**config.mk**
```make
export PLATFORM = ihp-sg13g2
export DESIGN_NAME = protobuf_serializer
export DESIGN_NICKNAME = d
export VERILOG_FILES = /design/src/rtl/protobuf_serializer.sv
export SDC_FILE = /design/constraint.sdc
export NUM_CORES = 1
export LEC_CHECK = 0
export BUFFER_PORTS_ARGS = -buffer_cell sg13g2_buf_4
export CORE_ASPECT_RATIO = 0.8
export CORE_MARGIN = 30
export CORE_UTILIZATION = 55
export CTS_CLUSTER_DIAMETER = 30
export CTS_CLUSTER_SIZE = 4
export DETAILED_ROUTE_END_ITERATION = 12
export PLACE_DENSITY = 0.79
export RECOVER_POWER = 100
export SLEW_MARGIN = 20
export SYNTH_ARGS = -nofsm -noshare
export SYNTH_HDL_FRONTEND = slang
export SYNTH_SLANG_ARGS = --single-unit
```
**constraint.sdc**
```tcl
create_clock -name clock_clk -period 1.5 [get_ports clock_clk]
set_input_delay 0.225 -clock clock_clk [delete_from_list [all_inputs] [get_ports clock_clk]]
set_output_delay 0.225 -clock clock_clk [all_outputs]
set_load 0.01 [all_outputs]
```
**src/rtl/protobuf_serializer.sv**
```systemverilog
// Protobuf encode accelerator: an AXI4 slave that varint-encodes or passes through
// 32-bit host writes into a byte FIFO, which the host drains with single-byte reads.
module protobuf_serializer #(
  parameter int FIFO_DEPTH = 64
) (
  input  logic        clock_clk,
  input  logic        reset_reset,
  input  logic [3:0]  axs_s0_awid,
  input  logic [31:0] axs_s0_awaddr,
  input  logic [7:0]  axs_s0_awlen,
  input  logic [2:0]  axs_s0_awsize,
  input  logic [1:0]  axs_s0_awburst,
  input  logic        axs_s0_awvalid,
  output logic        axs_s0_awready,
  input  logic [31:0] axs_s0_wdata,
  input  logic [3:0]  axs_s0_wstrb,
  input  logic        axs_s0_wvalid,
  output logic        axs_s0_wready,
  output logic [3:0]  axs_s0_bid,
  output logic        axs_s0_bvalid,
  input  logic        axs_s0_bready,
  input  logic [3:0]  axs_s0_arid,
  input  logic [31:0] axs_s0_araddr,
  input  logic [7:0]  axs_s0_arlen,
  input  logic [2:0]  axs_s0_arsize,
  input  logic [1:0]  axs_s0_arburst,
  input  logic        axs_s0_arvalid,
  output logic        axs_s0_arready,
  output logic [3:0]  axs_s0_rid,
  output logic [31:0] axs_s0_rdata,
  output logic        axs_s0_rlast,
  output logic        axs_s0_rvalid,
  input  logic        axs_s0_rready
);
  localparam int AW = $clog2(FIFO_DEPTH);
  localparam int CW = AW + 1;
  localparam logic [CW-1:0] C_DEPTH    = CW'(FIFO_DEPTH);
  localparam logic [CW-1:0] C_MAX_BEAT = CW'(5);

  typedef enum logic [1:0] {W_IDLE, W_EMIT, W_RESP} wstate_e;
  typedef enum logic       {R_IDLE, R_DATA} rstate_e;
  typedef enum logic [1:0] {M_NONE, M_VARINT, M_RAW} mode_e;
  typedef struct packed {
    logic [39:0] bytes;
    logic [2:0]  n;
  } enc_t;

  function automatic mode_e decode_mode(input logic [7:0] addr);
    case (addr)
      8'h01:        return M_VARINT;
      8'hF0, 8'hF1: return M_RAW;
      default:      return M_NONE;
    endcase
  endfunction

  // One beat becomes 0..5 bytes, packed LSB-first so emission is a simple shift.
  function automatic enc_t encode(input mode_e mode, input logic [31:0] data,
                                  input logic [3:0] strb);
    enc_t        e;
    logic [34:0] ext;
    int          k;
    e   = '0;
    ext = {3'b000, data};
    k   = 0;
    case (mode)
      M_VARINT: begin
        e.n = 3'd1;
        for (int i = 1; i < 5; i++)
          if ((data >> (7 * i)) != 32'd0) e.n = 3'(i + 1);
        for (int i = 0; i < 5; i++)
          e.bytes[8*i +: 8] = {(i + 1) < int'(e.n), ext[7*i +: 7]};
      end
      M_RAW: begin
        for (int lane = 0; lane < 4; lane++) begin
          if (strb[lane]) begin
            e.bytes[8*k +: 8] = data[8*lane +: 8];
            k++;
          end
        end
        e.n = 3'(k);
      end
      default: ;
    endcase
    return e;
  endfunction

  logic [7:0]    r_mem [FIFO_DEPTH];
  logic [AW-1:0] r_wr_ptr, r_rd_ptr;
  logic [CW-1:0] r_count;

  wstate_e     r_wstate, w_wnext;
  rstate_e     r_rstate, w_rnext;
  mode_e       r_mode, w_enc_mode;
  enc_t        w_enc;
  logic [3:0]  r_awid, r_arid;
  logic [7:0]  r_beats_left, r_arlen, r_beat;
  logic [39:0] r_buf;
  logic [2:0]  r_nleft;

  logic w_space_ok, w_push, w_pop, w_cap_first, w_cap_next, w_ar_hs;
  logic w_awready, w_wready, w_arready, w_rvalid, w_rlast;
  logic w_unused_ok;

  assign w_unused_ok = &{1'b0, axs_s0_awaddr[31:8], axs_s0_awsize, axs_s0_awburst,
                         axs_s0_araddr, axs_s0_arsize, axs_s0_arburst};

  // Room for the largest beat (a 5-byte varint) is required before accepting data.
  assign w_space_ok = (C_DEPTH - r_count) >= C_MAX_BEAT;
  assign w_enc_mode = (r_wstate == W_IDLE) ? decode_mode(axs_s0_awaddr[7:0]) : r_mode;
  assign w_enc      = encode(w_enc_mode, axs_s0_wdata, axs_s0_wstrb);

  // ---------------- write FSM ----------------
  // NOTE: sequential state uses non-blocking assignments so every flop samples pre-edge values.
  always_ff @(posedge clock_clk or negedge reset_reset) begin
    if (!reset_reset) r_wstate <= W_IDLE;
    else              r_wstate <= w_wnext;
  end

  // NOTE: every signal driven here gets a default first, so no path can infer a latch.
  always_comb begin
    w_wnext     = r_wstate;
    w_awready   = 1'b0;
    w_wready    = 1'b0;
    w_cap_first = 1'b0;
    w_cap_next  = 1'b0;
    w_push      = 1'b0;
    case (r_wstate)
      W_IDLE: begin
        w_awready = w_space_ok & reset_reset;
        w_wready  = w_space_ok & reset_reset;
        if (axs_s0_awvalid && axs_s0_wvalid && w_awready && w_wready) begin
          w_cap_first = 1'b1;
          w_wnext     = W_EMIT;
        end
      end
      W_EMIT: begin
        if (r_nleft != 3'd0) begin
          w_push = 1'b1;
        end else if (r_beats_left == 8'd0) begin
          w_wnext = W_RESP;
        end else begin
          w_wready   = w_space_ok;
          w_cap_next = axs_s0_wvalid & w_space_ok;
        end
      end
      W_RESP: begin
        if (axs_s0_bready) w_wnext = W_IDLE;
      end
      default: w_wnext = W_IDLE;
    endcase
  end

  always_ff @(posedge clock_clk or negedge reset_reset) begin
    if (!reset_reset) begin
      r_awid       <= '0;
      r_mode       <= M_NONE;
      r_beats_left <= '0;
      r_buf        <= '0;
      r_nleft      <= '0;
    end else if (w_cap_first) begin
      r_awid       <= axs_s0_awid;
      r_mode       <= w_enc_mode;
      r_beats_left <= axs_s0_awlen;
      r_buf        <= w_enc.bytes;
      r_nleft      <= w_enc.n;
    end else if (w_cap_next) begin
      r_beats_left <= r_beats_left - 1'b1;
      r_buf        <= w_enc.bytes;
      r_nleft      <= w_enc.n;
    end else if (w_push) begin
      r_buf   <= {8'h00, r_buf[39:8]};
      r_nleft <= r_nleft - 1'b1;
    end
  end

  // ---------------- read FSM ----------------
  always_ff @(posedge clock_clk or negedge reset_reset) begin
    if (!reset_reset) r_rstate <= R_IDLE;
    else              r_rstate <= w_rnext;
  end

  always_comb begin
    w_rnext   = r_rstate;
    w_arready = 1'b0;
    w_ar_hs   = 1'b0;
    w_rvalid  = 1'b0;
    w_rlast   = 1'b0;
    w_pop     = 1'b0;
    case (r_rstate)
      R_IDLE: begin
        w_arready = reset_reset;
        if (axs_s0_arvalid && w_arready) begin
          w_ar_hs = 1'b1;
          w_rnext = R_DATA;
        end
      end
      R_DATA: begin
        w_rvalid = (r_count != '0);
        w_rlast  = w_rvalid && (r_beat == r_arlen);
        if (w_rvalid && axs_s0_rready) begin
          w_pop = 1'b1;
          if (w_rlast) w_rnext = R_IDLE;
        end
      end
      default: w_rnext = R_IDLE;
    endcase
  end

  always_ff @(posedge clock_clk or negedge reset_reset) begin
    if (!reset_reset) begin
      r_arid  <= '0;
      r_arlen <= '0;
      r_beat  <= '0;
    end else if (w_ar_hs) begin
      r_arid  <= axs_s0_arid;
      r_arlen <= axs_s0_arlen;
      r_beat  <= '0;
    end else if (w_pop) begin
      r_beat <= r_beat + 1'b1;
    end
  end

  // ---------------- byte FIFO ----------------
  always_ff @(posedge clock_clk or negedge reset_reset) begin
    if (!reset_reset) begin
      r_wr_ptr <= '0;
      r_rd_ptr <= '0;
      r_count  <= '0;
    end else begin
      if (w_push) r_wr_ptr <= r_wr_ptr + 1'b1;
      if (w_pop)  r_rd_ptr <= r_rd_ptr + 1'b1;
      case ({w_push, w_pop})
        2'b10:   r_count <= r_count + 1'b1;
        2'b01:   r_count <= r_count - 1'b1;
        default: ;
      endcase
    end
  end

  // NOTE: the storage array is deliberately not reset; pointers and count define which entries are valid.
  always_ff @(posedge clock_clk) begin
    if (w_push) r_mem[r_wr_ptr] <= r_buf[7:0];
  end

  assign axs_s0_awready = w_awready;
  assign axs_s0_wready  = w_wready;
  assign axs_s0_bid     = r_awid;
  assign axs_s0_bvalid  = (r_wstate == W_RESP);
  assign axs_s0_arready = w_arready;
  assign axs_s0_rid     = r_arid;
  assign axs_s0_rvalid  = w_rvalid;
  assign axs_s0_rlast   = w_rlast;
  assign axs_s0_rdata   = w_rvalid ? {24'h0, r_mem[r_rd_ptr]} : 32'h0;

endmodule

```
==> metrics.yaml, run 1 <==
run_status:
  outcome: "finished, violations left"
  violations: "fanout limit, setup timing"
critical_path:
  crit_path_start_kind: "flip-flop"
  end_kind: "output pin"
  required_ns: 1.27
  crit_fanout: 8
  worstReg2RegStart: "r_nleft[1]$_DFFE_PN0P_"
  path_class: "reg -> out"
  crit_arrival_ns: 2.03
  crit_start: "r_rd_ptr[0]$_DFFE_PN0P_"
final_layout:
  syn_to_final_growth_pct: 36.13
  antenna_cells: 0
  drive_gt1_share_pct: 18.96
  instances_no_fill: 3454
  final_net_count: 3526
  nFillCells: 3252
route:
  drt_iter0_drc: 1939
  vias_per_cell: 6.770
  via_count: 23380
  ant_nets: 0
  wl_metal4_mm: 11.17
  metal3_length_mm: 55.15
  wl_metal2_mm: 70.57
  routed_wl_mm: 137.2
  drt_first_pass_iters: 5
  wl_per_cell_um: 39.73
  drc: 0
yosys:
  synth_top_area_cell: "dfrbpq_1"
  yosys-top-cells-area: "dfrbpq_1 (54%), mux2_1 (19%), mux4_1 (8.6%), buf_1 (2.0%), buf_2 (1.9%)"
  syn_area_per_cell_sq_um: 23.38
  syn_inst: 2343
  ys_types: 39
  seq_area_frac_synth_pct: 54.28
  yosysWarnings: 1
  yosysTopAreaCellShare_pct: 54.28
  synth_seq_cells: 607
  netlist_area_sq_um: 54780
clock_network:
  cts_tree: "done"
  cts_root_buf: "buf_16"
  cts.reportedPaths.clkPinSlew_ns: 0.02
  clock_latency_ns: 0.42
  htreeDepth: 5
  clock_sinks: 607
  cts.path.max_buffers: 4
  cts_made_buffers: 221
floorplan:
  die_h_um: 342.3
  num_rows: 74
  dieArea_sq_um: 141300
  io_pins: 187
  chipWidth_um: 412.8
  nWellTaps: 0
  start_util_pct: 55.59
  core_area_sq_um: 98550
global_routing:
  grt_pass1_wl_mm: 184.0
  track_usage_pct: 11.24
  antenna_found_initial: 0
  grt_pass1_vias: 23090
  overflow: 0
  grt_max_degree: 17
sta:
  drv_slew: 0
  setup-violations-final: 562
  drv_fanout: 1
  fin_crit_ns: 2.258
  worst_pin_slew_ns: 0.3832
  max-slew-margin-rel_pct: 84.72
  worst_clock_skew_ns: 0.01620
  hold_violations: 0
  fin_tns_setup_ns: -73.77
  rsz0062_at_grt: "true"
  fin_ws_ns: -0.7576
  fmax_mhz: 443.0
  whs_ns: 0.07399
  finalCritPeriodShare_pct: 150.5
power:
  p_leak_nw: 2323
  pwr_density_cell_nw_per_um2: 1135
  vdd_ir_drop_max_mv: 26.88
place:
  place_ws_ns: -0.4757
  placed_cells: 3074
  place_hpwl_mm: 84.54
  portBuffers: 96
  gp_congestion: 0.5206
run:
  max_cap_violations: 0
min_path:
  hp-class: "in -> reg"
  min_from: "axs_s0_rready"
## metrics by stage
step	utilization (%)	power (W)	cell area, sq um
after floorplan	-	0.04477	58660
after global placement	62.68	0.05069	61770
after detailed placement	62.68	0.05138	61770
after CTS	74.84	0.08257	73750
after global routing	75.67	0.08675	74570
final	75.67	0.08463	74570
## cells in the mapped netlist
cell type  instances
dfrbpq_1         607
mux2_1           578
buf_1            152
mux4_1           123
buf_2            114
nand2_1           97
o21ai_1           90
nor2_1            83
a21oi_1           54
a22oi_1           48
nand2b_1          47
buf_4             39
a221oi_1          34
nand3_1           29
nor2b_1           29
and2_1            27
inv_1             27
xnor2_1           24
nand4_1           17
nor4_1            17
xor2_1            17
a21o_1            13
buf_8             13
nor3_1            12
or2_1             11
and3_1             9
and4_1             7
nand3b_1           6
nor3_2             4
or4_1              4
nor2_2             2
or3_1              2
a21oi_2            1
inv_2              1
nand2b_2           1
nor2b_2            1
nor4_2             1
tiehi              1
tielo              1
## layout make-up
| class | count | area (sq um) | share of cell area [%] |
|---|---|---|---|
| Sequential cell | 607 | 29770 | 39.92 |
| Multi-Input combinational cell | 1388 | 22160 | 29.71 |
| Inverter | 28 | 154.2 | 0.2068 |
| Timing Repair Buffer | 603 | 7673 | 10.29 |
| Clock buffer | 233 | 10570 | 14.17 |
| Tie cell | 536 | 3890 | 5.217 |
| Clock inverter | 59 | 361.1 | 0.4842 |
## sequential cells by signal (all words and copies together), names as in the netlist
| name | flops |
|---|---|
| r_arlen | 8 |
| r_nleft | 3 |
| r_buf | 36 |
| r_mem | 512 |
| r_beat | 8 |
| r_wstate | 2 |
| axs_s0_rid | 4 |
| r_beats_left | 8 |
| axs_s0_bid | 4 |
| r_wr_ptr | 6 |
| r_rstate | 1 |
| r_mode | 2 |
| r_count | 7 |
| r_rd_ptr | 6 |
## cells in the final DEF, fill, tap and decap left out, types with 8 or more instances in the layout
cell           count
nor4_2             8
nand3_1           29
dfrbpq_1         591
a22oi_1           48
a221oi_1          34
nand2_1           90
nand2b_1          45
nor2_1            57
inv_2             23
dfrbpq_2          16
a21o_1            12
buf_8             85
mux4_1           123
inv_1             64
nor2b_1           19
tielo             24
buf_1            254
mux2_1           578
nor3_1            10
nor2b_2           11
buf_16           247
dlygate4sd3_1     37
nor4_1            10
nand4_1           17
xor2_1            17
buf_4            117
a21oi_1           49
o21ai_1           90
buf_2             93
xnor2_1           24
tiehi            512
nor2_2            28
or2_1             11
and3_1             8
and2_1            24
## metal layers
layer   track usage, %  part of all wire (%)
Metal5               0                  0.24
Metal4          0.5063                   8.1
Metal3           17.25                    40
Metal2           28.38                    51
## path summary, 6_finish.rpt
path | end | depth (start not counted) | slack, ns
worst max-delay path | axs_s0_rdata[0] | 11 | -0.76
worst min-delay path | r_rd_ptr[2]$_DFFE_PN0P_ | 3 | 0.07
worst max register to register | r_mem[21][6]$_DFFE_PP_ | 10 | -0.25
worst min register to register | r_buf[34]$_DFFE_PN0P_ | 2 | 0.30
max in group asynchronous | r_wr_ptr[4]$_DFFE_PN0P_ | 5 | 0.44
min in group asynchronous | axs_s0_rid[2]$_DFFE_PN0P_ | 2 | 0.24
## critical path, stage by stage (launching register included)
cell,delay [ns]
dfrbpq_2,0.24
buf_16,0.11
buf_8,0.10
buf_8,0.08
mux2_1,0.18
o21ai_1,0.08
a21o_1,0.13
o21ai_1,0.13
a21oi_2,0.11
nor4_2,0.24
buf_2,0.14
buf_4,0.09
## report_power, final
part           internal [W]  switching [W]
Clock                0.0226        0.00796
Sequential           0.0298        0.00264
Combinational        0.0119        0.00968
Total                0.0643         0.0203
## kinds of logic after synthesis
family	synth area share [%]
xor+xnor	1.086
other cells	0.02650
flops	54.28
buf+inv	5.777
simple gates	6.562
compound gates	4.564
mux	27.70
## timing repair
action	in CTS	in global routing
gates resized for setup	73	114
pin swaps	26	43
setup buffers	19	36
setup endpoints to repair	333	473
hold buffers	35	2
hold endpoints to repair	35	2
Note: power is estimated with default switching activity, not from simulation.
==> run 2: changes to the inputs <==
Settings changed: ABC_AREA set to 1.
==> run 2 against run 1 <==
Compared with the run above:
- the flow still finishes with violations (fanout limit, setup timing)
- design area grew 6.0%
- global-route usage grew 2.0 points
- via count up 44%
- synthesized cell count up 51%
- critical endpoint is now axs_s0_rdata[4]
==> metrics.yaml, run 2 <==
run_status:
  outcome: "finished, violations left"
  violations: "fanout limit, setup timing"
floorplan:
  io_pins: 187
  die_h_um: 342.6
  chipWidth_um: 413.3
  num_rows: 74
  nWellTaps: 0
  core_area_sq_um: 98690
  start_util_pct: 55.64
  dieArea_sq_um: 141600
yosys:
  seq_area_frac_synth_pct: 54.16
  yosys-top-cells-area: "dfrbpq_1 (54%), nand2_1 (11%), o21ai_1 (9.9%), nand3_1 (6.0%), nand2b_1 (4.2%)"
  yosysWarnings: 1
  yosysMostFrequentCell: "nand2_1"
  netlist_area_sq_um: 54910
  syn_area_per_cell_sq_um: 15.55
  yosysTopAreaCellShare_pct: 54.16
  ys_types: 36
  synthFlopType: "dfrbpq_1"
  synth_seq_cells: 607
  synth_top_area_cell: "dfrbpq_1"
  syn_inst: 3532
  ys_top_cells_by_count: "nand2_1 (795), dfrbpq_1 (607), o21ai_1 (602)"
sta:
  hold_violations: 0
  worst_pin_slew_ns: 0.3809
  fin_ws_ns: -0.8743
  worst_clock_skew_ns: 0.01992
  drv_fanout: 2
  drv_slew: 0
  fmax_mhz: 421.2
  whs_ns: 0.04478
  fin_crit_ns: 2.374
  finalCritPeriodShare_pct: 158.3
  setup-violations-final: 591
  rsz0062_at_grt: "true"
  max-slew-margin-rel_pct: 84.81
critical_path:
  crit_path_start_kind: "flip-flop"
  crit_fanout: 8
  required_ns: 1.27
  worstReg2RegStart: "r_count[2]$_DFFE_PN0P_"
  path_class: "reg -> out"
  end_kind: "output pin"
  crit_arrival_ns: 2.15
  reg2reg_setup_slack_ns: -0.49
  crit_end: "axs_s0_rdata[4]"
  reg2reg_depth: 13
  crit_start: "r_rd_ptr[0]$_DFFE_PN0P_"
  r2r-end: "r_count[6]$_DFFE_PN0P_"
global_routing:
  grt_pass1_wl_mm: 221.5
  track_usage_pct: 13.23
  grt_pass1_vias: 29580
  grt_max_degree: 17
  antenna_found_initial: 1
  overflow: 0
run:
  max_cap_violations: 0
power:
  power_w: 0.07608
  vdd_ir_drop_max_mv: 29.46
  pwr_density_cell_nw_per_um2: 962.8
  p_leak_nw: 2135
final_layout:
  drive_gt1_share_pct: 19.10
  final_net_count: 4934
  largest_registers: "r_mem x512, r_buf x36"
  largest_register: "r_mem"
  instances_no_fill: 4876
  syn_to_final_growth_pct: 43.91
  final_cell_mix: "nand2_1 (702), o21ai_1 (602), dfrbpq_1 (595)"
  largest_reg_flops: 512
  mostFrequentLayoutCell: "nand2_1"
route:
  via_count: 33770
  routed_wl_mm: 181.0
  ant_nets: 0
  vias_per_cell: 6.925
  drt_iter0_drc: 3839
  drc: 0
  drt_first_pass_iters: 5
  wl_per_cell_um: 37.13
place:
  place_hpwl_mm: 94.49
  gp_congestion: 0.5416
  placed_cells: 4436
  portBuffers: 96
clock_network:
  clock_sinks: 607
  clock_latency_ns: 0.41
  htreeDepth: 5
  cts_tree: "done"
  cts_made_buffers: 223
  cts.reportedPaths.clkPinSlew_ns: 0.02
  cts.path.max_buffers: 4
  cts_root_buf: "buf_16"
min_path:
  hp-class: "in -> reg"
==> run 2: worst max-delay path, stage by stage (launching register included) <==
cell	delay [ns]
dfrbpq_2	0.26
nor2_2	0.13
buf_8	0.14
buf_16	0.10
a221oi_1	0.10
o21ai_1	0.13
nand3_1	0.17
and2_1	0.13
o21ai_1	0.19
a22oi_1	0.17
nor2_1	0.10
buf_4	0.11
==> run 2: area by class of cell <==
cell class                 instances  area (sq um)
sequential                       607         29760
timing repair buffer             887         11650
antenna                            6         32.66
inverter                          98         618.7
multi-input combinational       2440         21920
clock inverter                    65         397.4
fill                            3013         19670
clock buffer                     237         10750
tie                              536          3890
==> run 2: power by group <==
group	switching, W	total (W)	internal [W]
Sequential	0.000789	0.0247	0.0239
Clock	0.00850	0.0316	0.0230
Combinational	0.0114	0.0199	0.00842
Total	0.0207	0.0761	0.0553
==> run 2: metal layers <==
metal	GRT usage [%]	vias up	routed length, um
Metal2	32.17	15750	79140
Metal5	0.03336	-	968
Metal4	1.448	157	29930
Metal1	-	14350	-
Metal3	20.59	3512	70990
==> run 2: metrics by stage <==
stage               setup TNS, ns  setup slack [ns]  util, %  cell area (sq um)
finish                     -99.18           -0.8743    80.07              79020
global route              -134.02            -1.007    80.07              79020
CTS                        -12.31           -0.7322    77.78              76750
detailed placement         -7.155           -0.5193    64.57              63720
global placement           -4.546           -0.5258    64.56              63710
floorplan                       0           0.04224        -              58780
==> run 2: cell families after synthesis <==
group	synth area share [%]
AND/OR/NAND/NOR	23.38
AO/OA/AOI/OAI	13.89
flip-flops	54.16
buffers and inverters	7.059
XOR/XNOR	0.8196
multiplexers	0.6609
other	0.02644
==> run 2: how the worst min path moves through the flow <==
stage / slack, ns / depth (start not counted) / end / start
6_report: 0.04 / 3 / r_beats_left[5]$_DFFE_PN0P_ / axs_s0_awlen[5]
5_1_grt: 0.003 / 3 / r_beats_left[5]$_DFFE_PN0P_ / axs_s0_awlen[5]
4_1_cts: 0.001 / 3 / r_beats_left[2]$_DFFE_PN0P_ / axs_s0_awlen[2]
3_5_place_dp: 0.28 / 2 / r_mem[41][5]$_DFFE_PP_ / r_mem[41][5]$_DFFE_PP_
3_3_place_gp: 0.27 / 2 / r_mem[24][2]$_DFFE_PP_ / r_mem[24][2]$_DFFE_PP_
2_1_floorplan: 0.27 / 2 / r_mem[0][0]$_DFFE_PP_ / r_mem[0][0]$_DFFE_PP_
==> run 2: timing repair <==
action	in CTS	in global routing
setup buffers	48	88
pin swaps	70	89
setup endpoints to repair	381	512
hold endpoints to repair	23	1
cloned	0	0
resized for setup	198	292
hold buffers	23	1
==> run 3: changes to the inputs <==
Settings changed: CELL_PAD_IN_SITES_DETAIL_PLACEMENT set to 1, CELL_PAD_IN_SITES_GLOBAL_PLACEMENT set to 1, CORE_UTILIZATION 55 to 44, PLACE_DENSITY 0.79 to unset, PLACE_DENSITY_LB_ADDON set to 0.1, SLEW_MARGIN 20 to unset.
==> run 3 against run 2 <==
Compared with the run above:
- the flow still finishes with violations (fanout limit, setup timing)
- routed wire length fell by 6.0%
- flip-flop and latch count unchanged
- register-to-register slack got worse by 0.07 ns
- sequential power about the same
- clock-buffer cell count increased by 4
- critical path type unchanged
- setup slack better by 0.0042 ns
- largest power group unchanged
- power up 1.2%
==> metrics.yaml, run 3 (synthesis results as in run 2) <==
floorplan:
  start_util_pct: 44.36
  io_pins: 187
  core_area_sq_um: 123800
  dieArea_sq_um: 171000
  nWellTaps: 0
  die_h_um: 376.0
  num_rows: 83
  chipWidth_um: 455.0
sta:
  fmax_mhz: 421.9
  finalCritPeriodShare_pct: 158.0
  drv_slew: 0
  drv_fanout: 1
  hold_violations: 0
  fin_ws_ns: -0.8701
  worst_clock_skew_ns: 0.01181
  worst_pin_slew_ns: 0.4459
  fin_crit_ns: 2.370
  rsz0062_at_grt: "true"
  fin_tns_setup_ns: -144.43
  max-slew-margin-rel_pct: 82.22
  setup-violations-final: 601
global_routing:
  grt_max_degree: 17
  grt_pass1_wl_mm: 242.9
  grt_pass1_vias: 31360
  overflow: 0
  track_usage_pct: 12.04
  antenna_found_initial: 0
route:
  wl_metal4_mm: 8.942
  wl_per_cell_um: 34.30
  drc: 0
  routed_wl_mm: 170.2
  wl_metal2_mm: 89.11
  metal3_length_mm: 71.91
  ant_nets: 0
  drt_iter0_drc: 1852
  via_count: 30140
  vias_per_cell: 6.073
  drt_first_pass_iters: 5
min_path:
  hp-class: "in -> reg"
critical_path:
  crit_arrival_ns: 2.15
  crit_path_start_kind: "flip-flop"
  path_class: "reg -> out"
  required_ns: 1.27
  end_kind: "output pin"
  crit_fanout: 7
clock_network:
  cts_tree: "done"
  cts_root_buf: "buf_16"
  clock_latency_ns: 0.41
  cts.path.max_buffers: 4
  htreeDepth: 5
  cts.reportedPaths.clkPinSlew_ns: 0.02
  clock_sinks: 607
  cts_made_buffers: 237
final_layout:
  final_cell_mix: "nand2_1 (645), o21ai_1 (602), dfrbpq_1 (594)"
  nFillCells: 7582
  syn_to_final_growth_pct: 48.84
  largest_reg_flops: 512
  mostFrequentLayoutCell: "nand2_1"
  multi_input_area_sq_um: 22100
  antenna_cells: 0
  fin_util_pct: 66.02
  largest_register: "r_mem"
  largest_registers: "r_mem x512, r_buf x36"
  drive_gt1_share_pct: 21.56
  final_net_count: 4997
  regArea_sq_um: 29760
power:
  p_leak_nw: 2840
  pwr_density_cell_nw_per_um2: 942.6
  vdd_ir_drop_max_mv: 48.69
  power_w: 0.07703
run:
  max_cap_violations: 0
place:
  portBuffers: 96
  gp_congestion: 0.5149
  place_hpwl_mm: 112.6
run_status:
  outcome: "finished, violations left"
  violations: "fanout limit, setup timing"
run 3: cell types whose count changed in the layout (fill, tap and decap cells not counted), moves of 4 or more:
cell	change
nand2_1	-57
nand2_2	+57
buf_8	+48
buf_16	+30
inv_1	+27
buf_1	-22
inv_2	+10
antennanp	-6
a21oi_1	+5
a21oi_2	-5
buf_2	-4
run 3: repair_timing:
action,in CTS,in global routing
endpoints found under the setup margin,585,596
setup buffers,110,33
pin swaps,105,77
hold endpoints to repair,26,0
hold buffers,26,0
resized for setup,513,143
run 3: metrics by stage:
| step | area [sq um] | hold slack, ns | std cells | setup WS, ns |
|---|---|---|---|---|
| 4_1_cts | 80570 | 0.006912 | 4943 | -0.7428 |
| 6_report | 81720 | 0.04844 | 4962 | -0.8701 |
| 2_1_floorplan | 58780 | 0.2657 | 4066 | 0.04224 |
| 3_5_place_dp | 64330 | 0.2782 | 4477 | -0.6108 |
| 5_1_grt | 81720 | -0.01432 | 4962 | -1.003 |
| 3_3_place_gp | 64320 | 0.2744 | 4476 | -0.6103 |
run 3: path summary, 6_finish.rpt:
kind | from | to | slack [ns] | cells past startpoint
setup / recovery | r_rd_ptr[0]$_DFFE_PN0P_ | axs_s0_rdata[4] | -0.87 | 14
hold / removal | axs_s0_bready | r_wstate[1]$_DFFE_PN0P_ | 0.05 | 3
setup reg to reg | r_nleft[1]$_DFFE_PN0P_ | r_count[6]$_DFFE_PN0P_ | -0.56 | 14
hold reg to reg | r_mem[18][2]$_DFFE_PP_ | r_mem[18][2]$_DFFE_PP_ | 0.28 | 2
max in group asynchronous | reset_reset | r_wr_ptr[3]$_DFFE_PN0P_ | 0.49 | 4
min in group asynchronous | reset_reset | r_arlen[6]$_DFFE_PN0P_ | 0.34 | 2
run 3: metal layers:
metal,share of wire (%),vias up,track usage [%]
Metal5,0.15,-,0.02945
Metal4,5.3,20,0.8167
Metal3,42,1004,18.97
Metal2,52,14620,29.41
Metal1,-,14490,-
run 3: final cells by class:
type | instances | area share (%)
clock buffers | 241 | 13.38
clock inverters | 104 | 0.7704
inverters | 98 | 0.7682
multi-input cells | 2440 | 27.04
flip-flops and latches | 607 | 36.42
tie cells | 536 | 4.760
repair buffers | 936 | 16.87
run 3: worst max-delay path: stages, from the launching register on:
cell,delay [ns]
dfrbpq_2,0.23
nor2_2,0.12
buf_8,0.12
buf_1,0.07
buf_1,0.08
a22oi_1,0.08
nand3_1,0.11
nand2_1,0.09
o21ai_1,0.18
nand2_2,0.11
o21ai_1,0.07
buf_2,0.11
a22oi_1,0.08
nor2_2,0.15
buf_8,0.11
run 3: power breakdown:
group          switching, W  internal, W
clock network       0.00842       0.0235
registers          0.000726       0.0239
logic                0.0110      0.00943
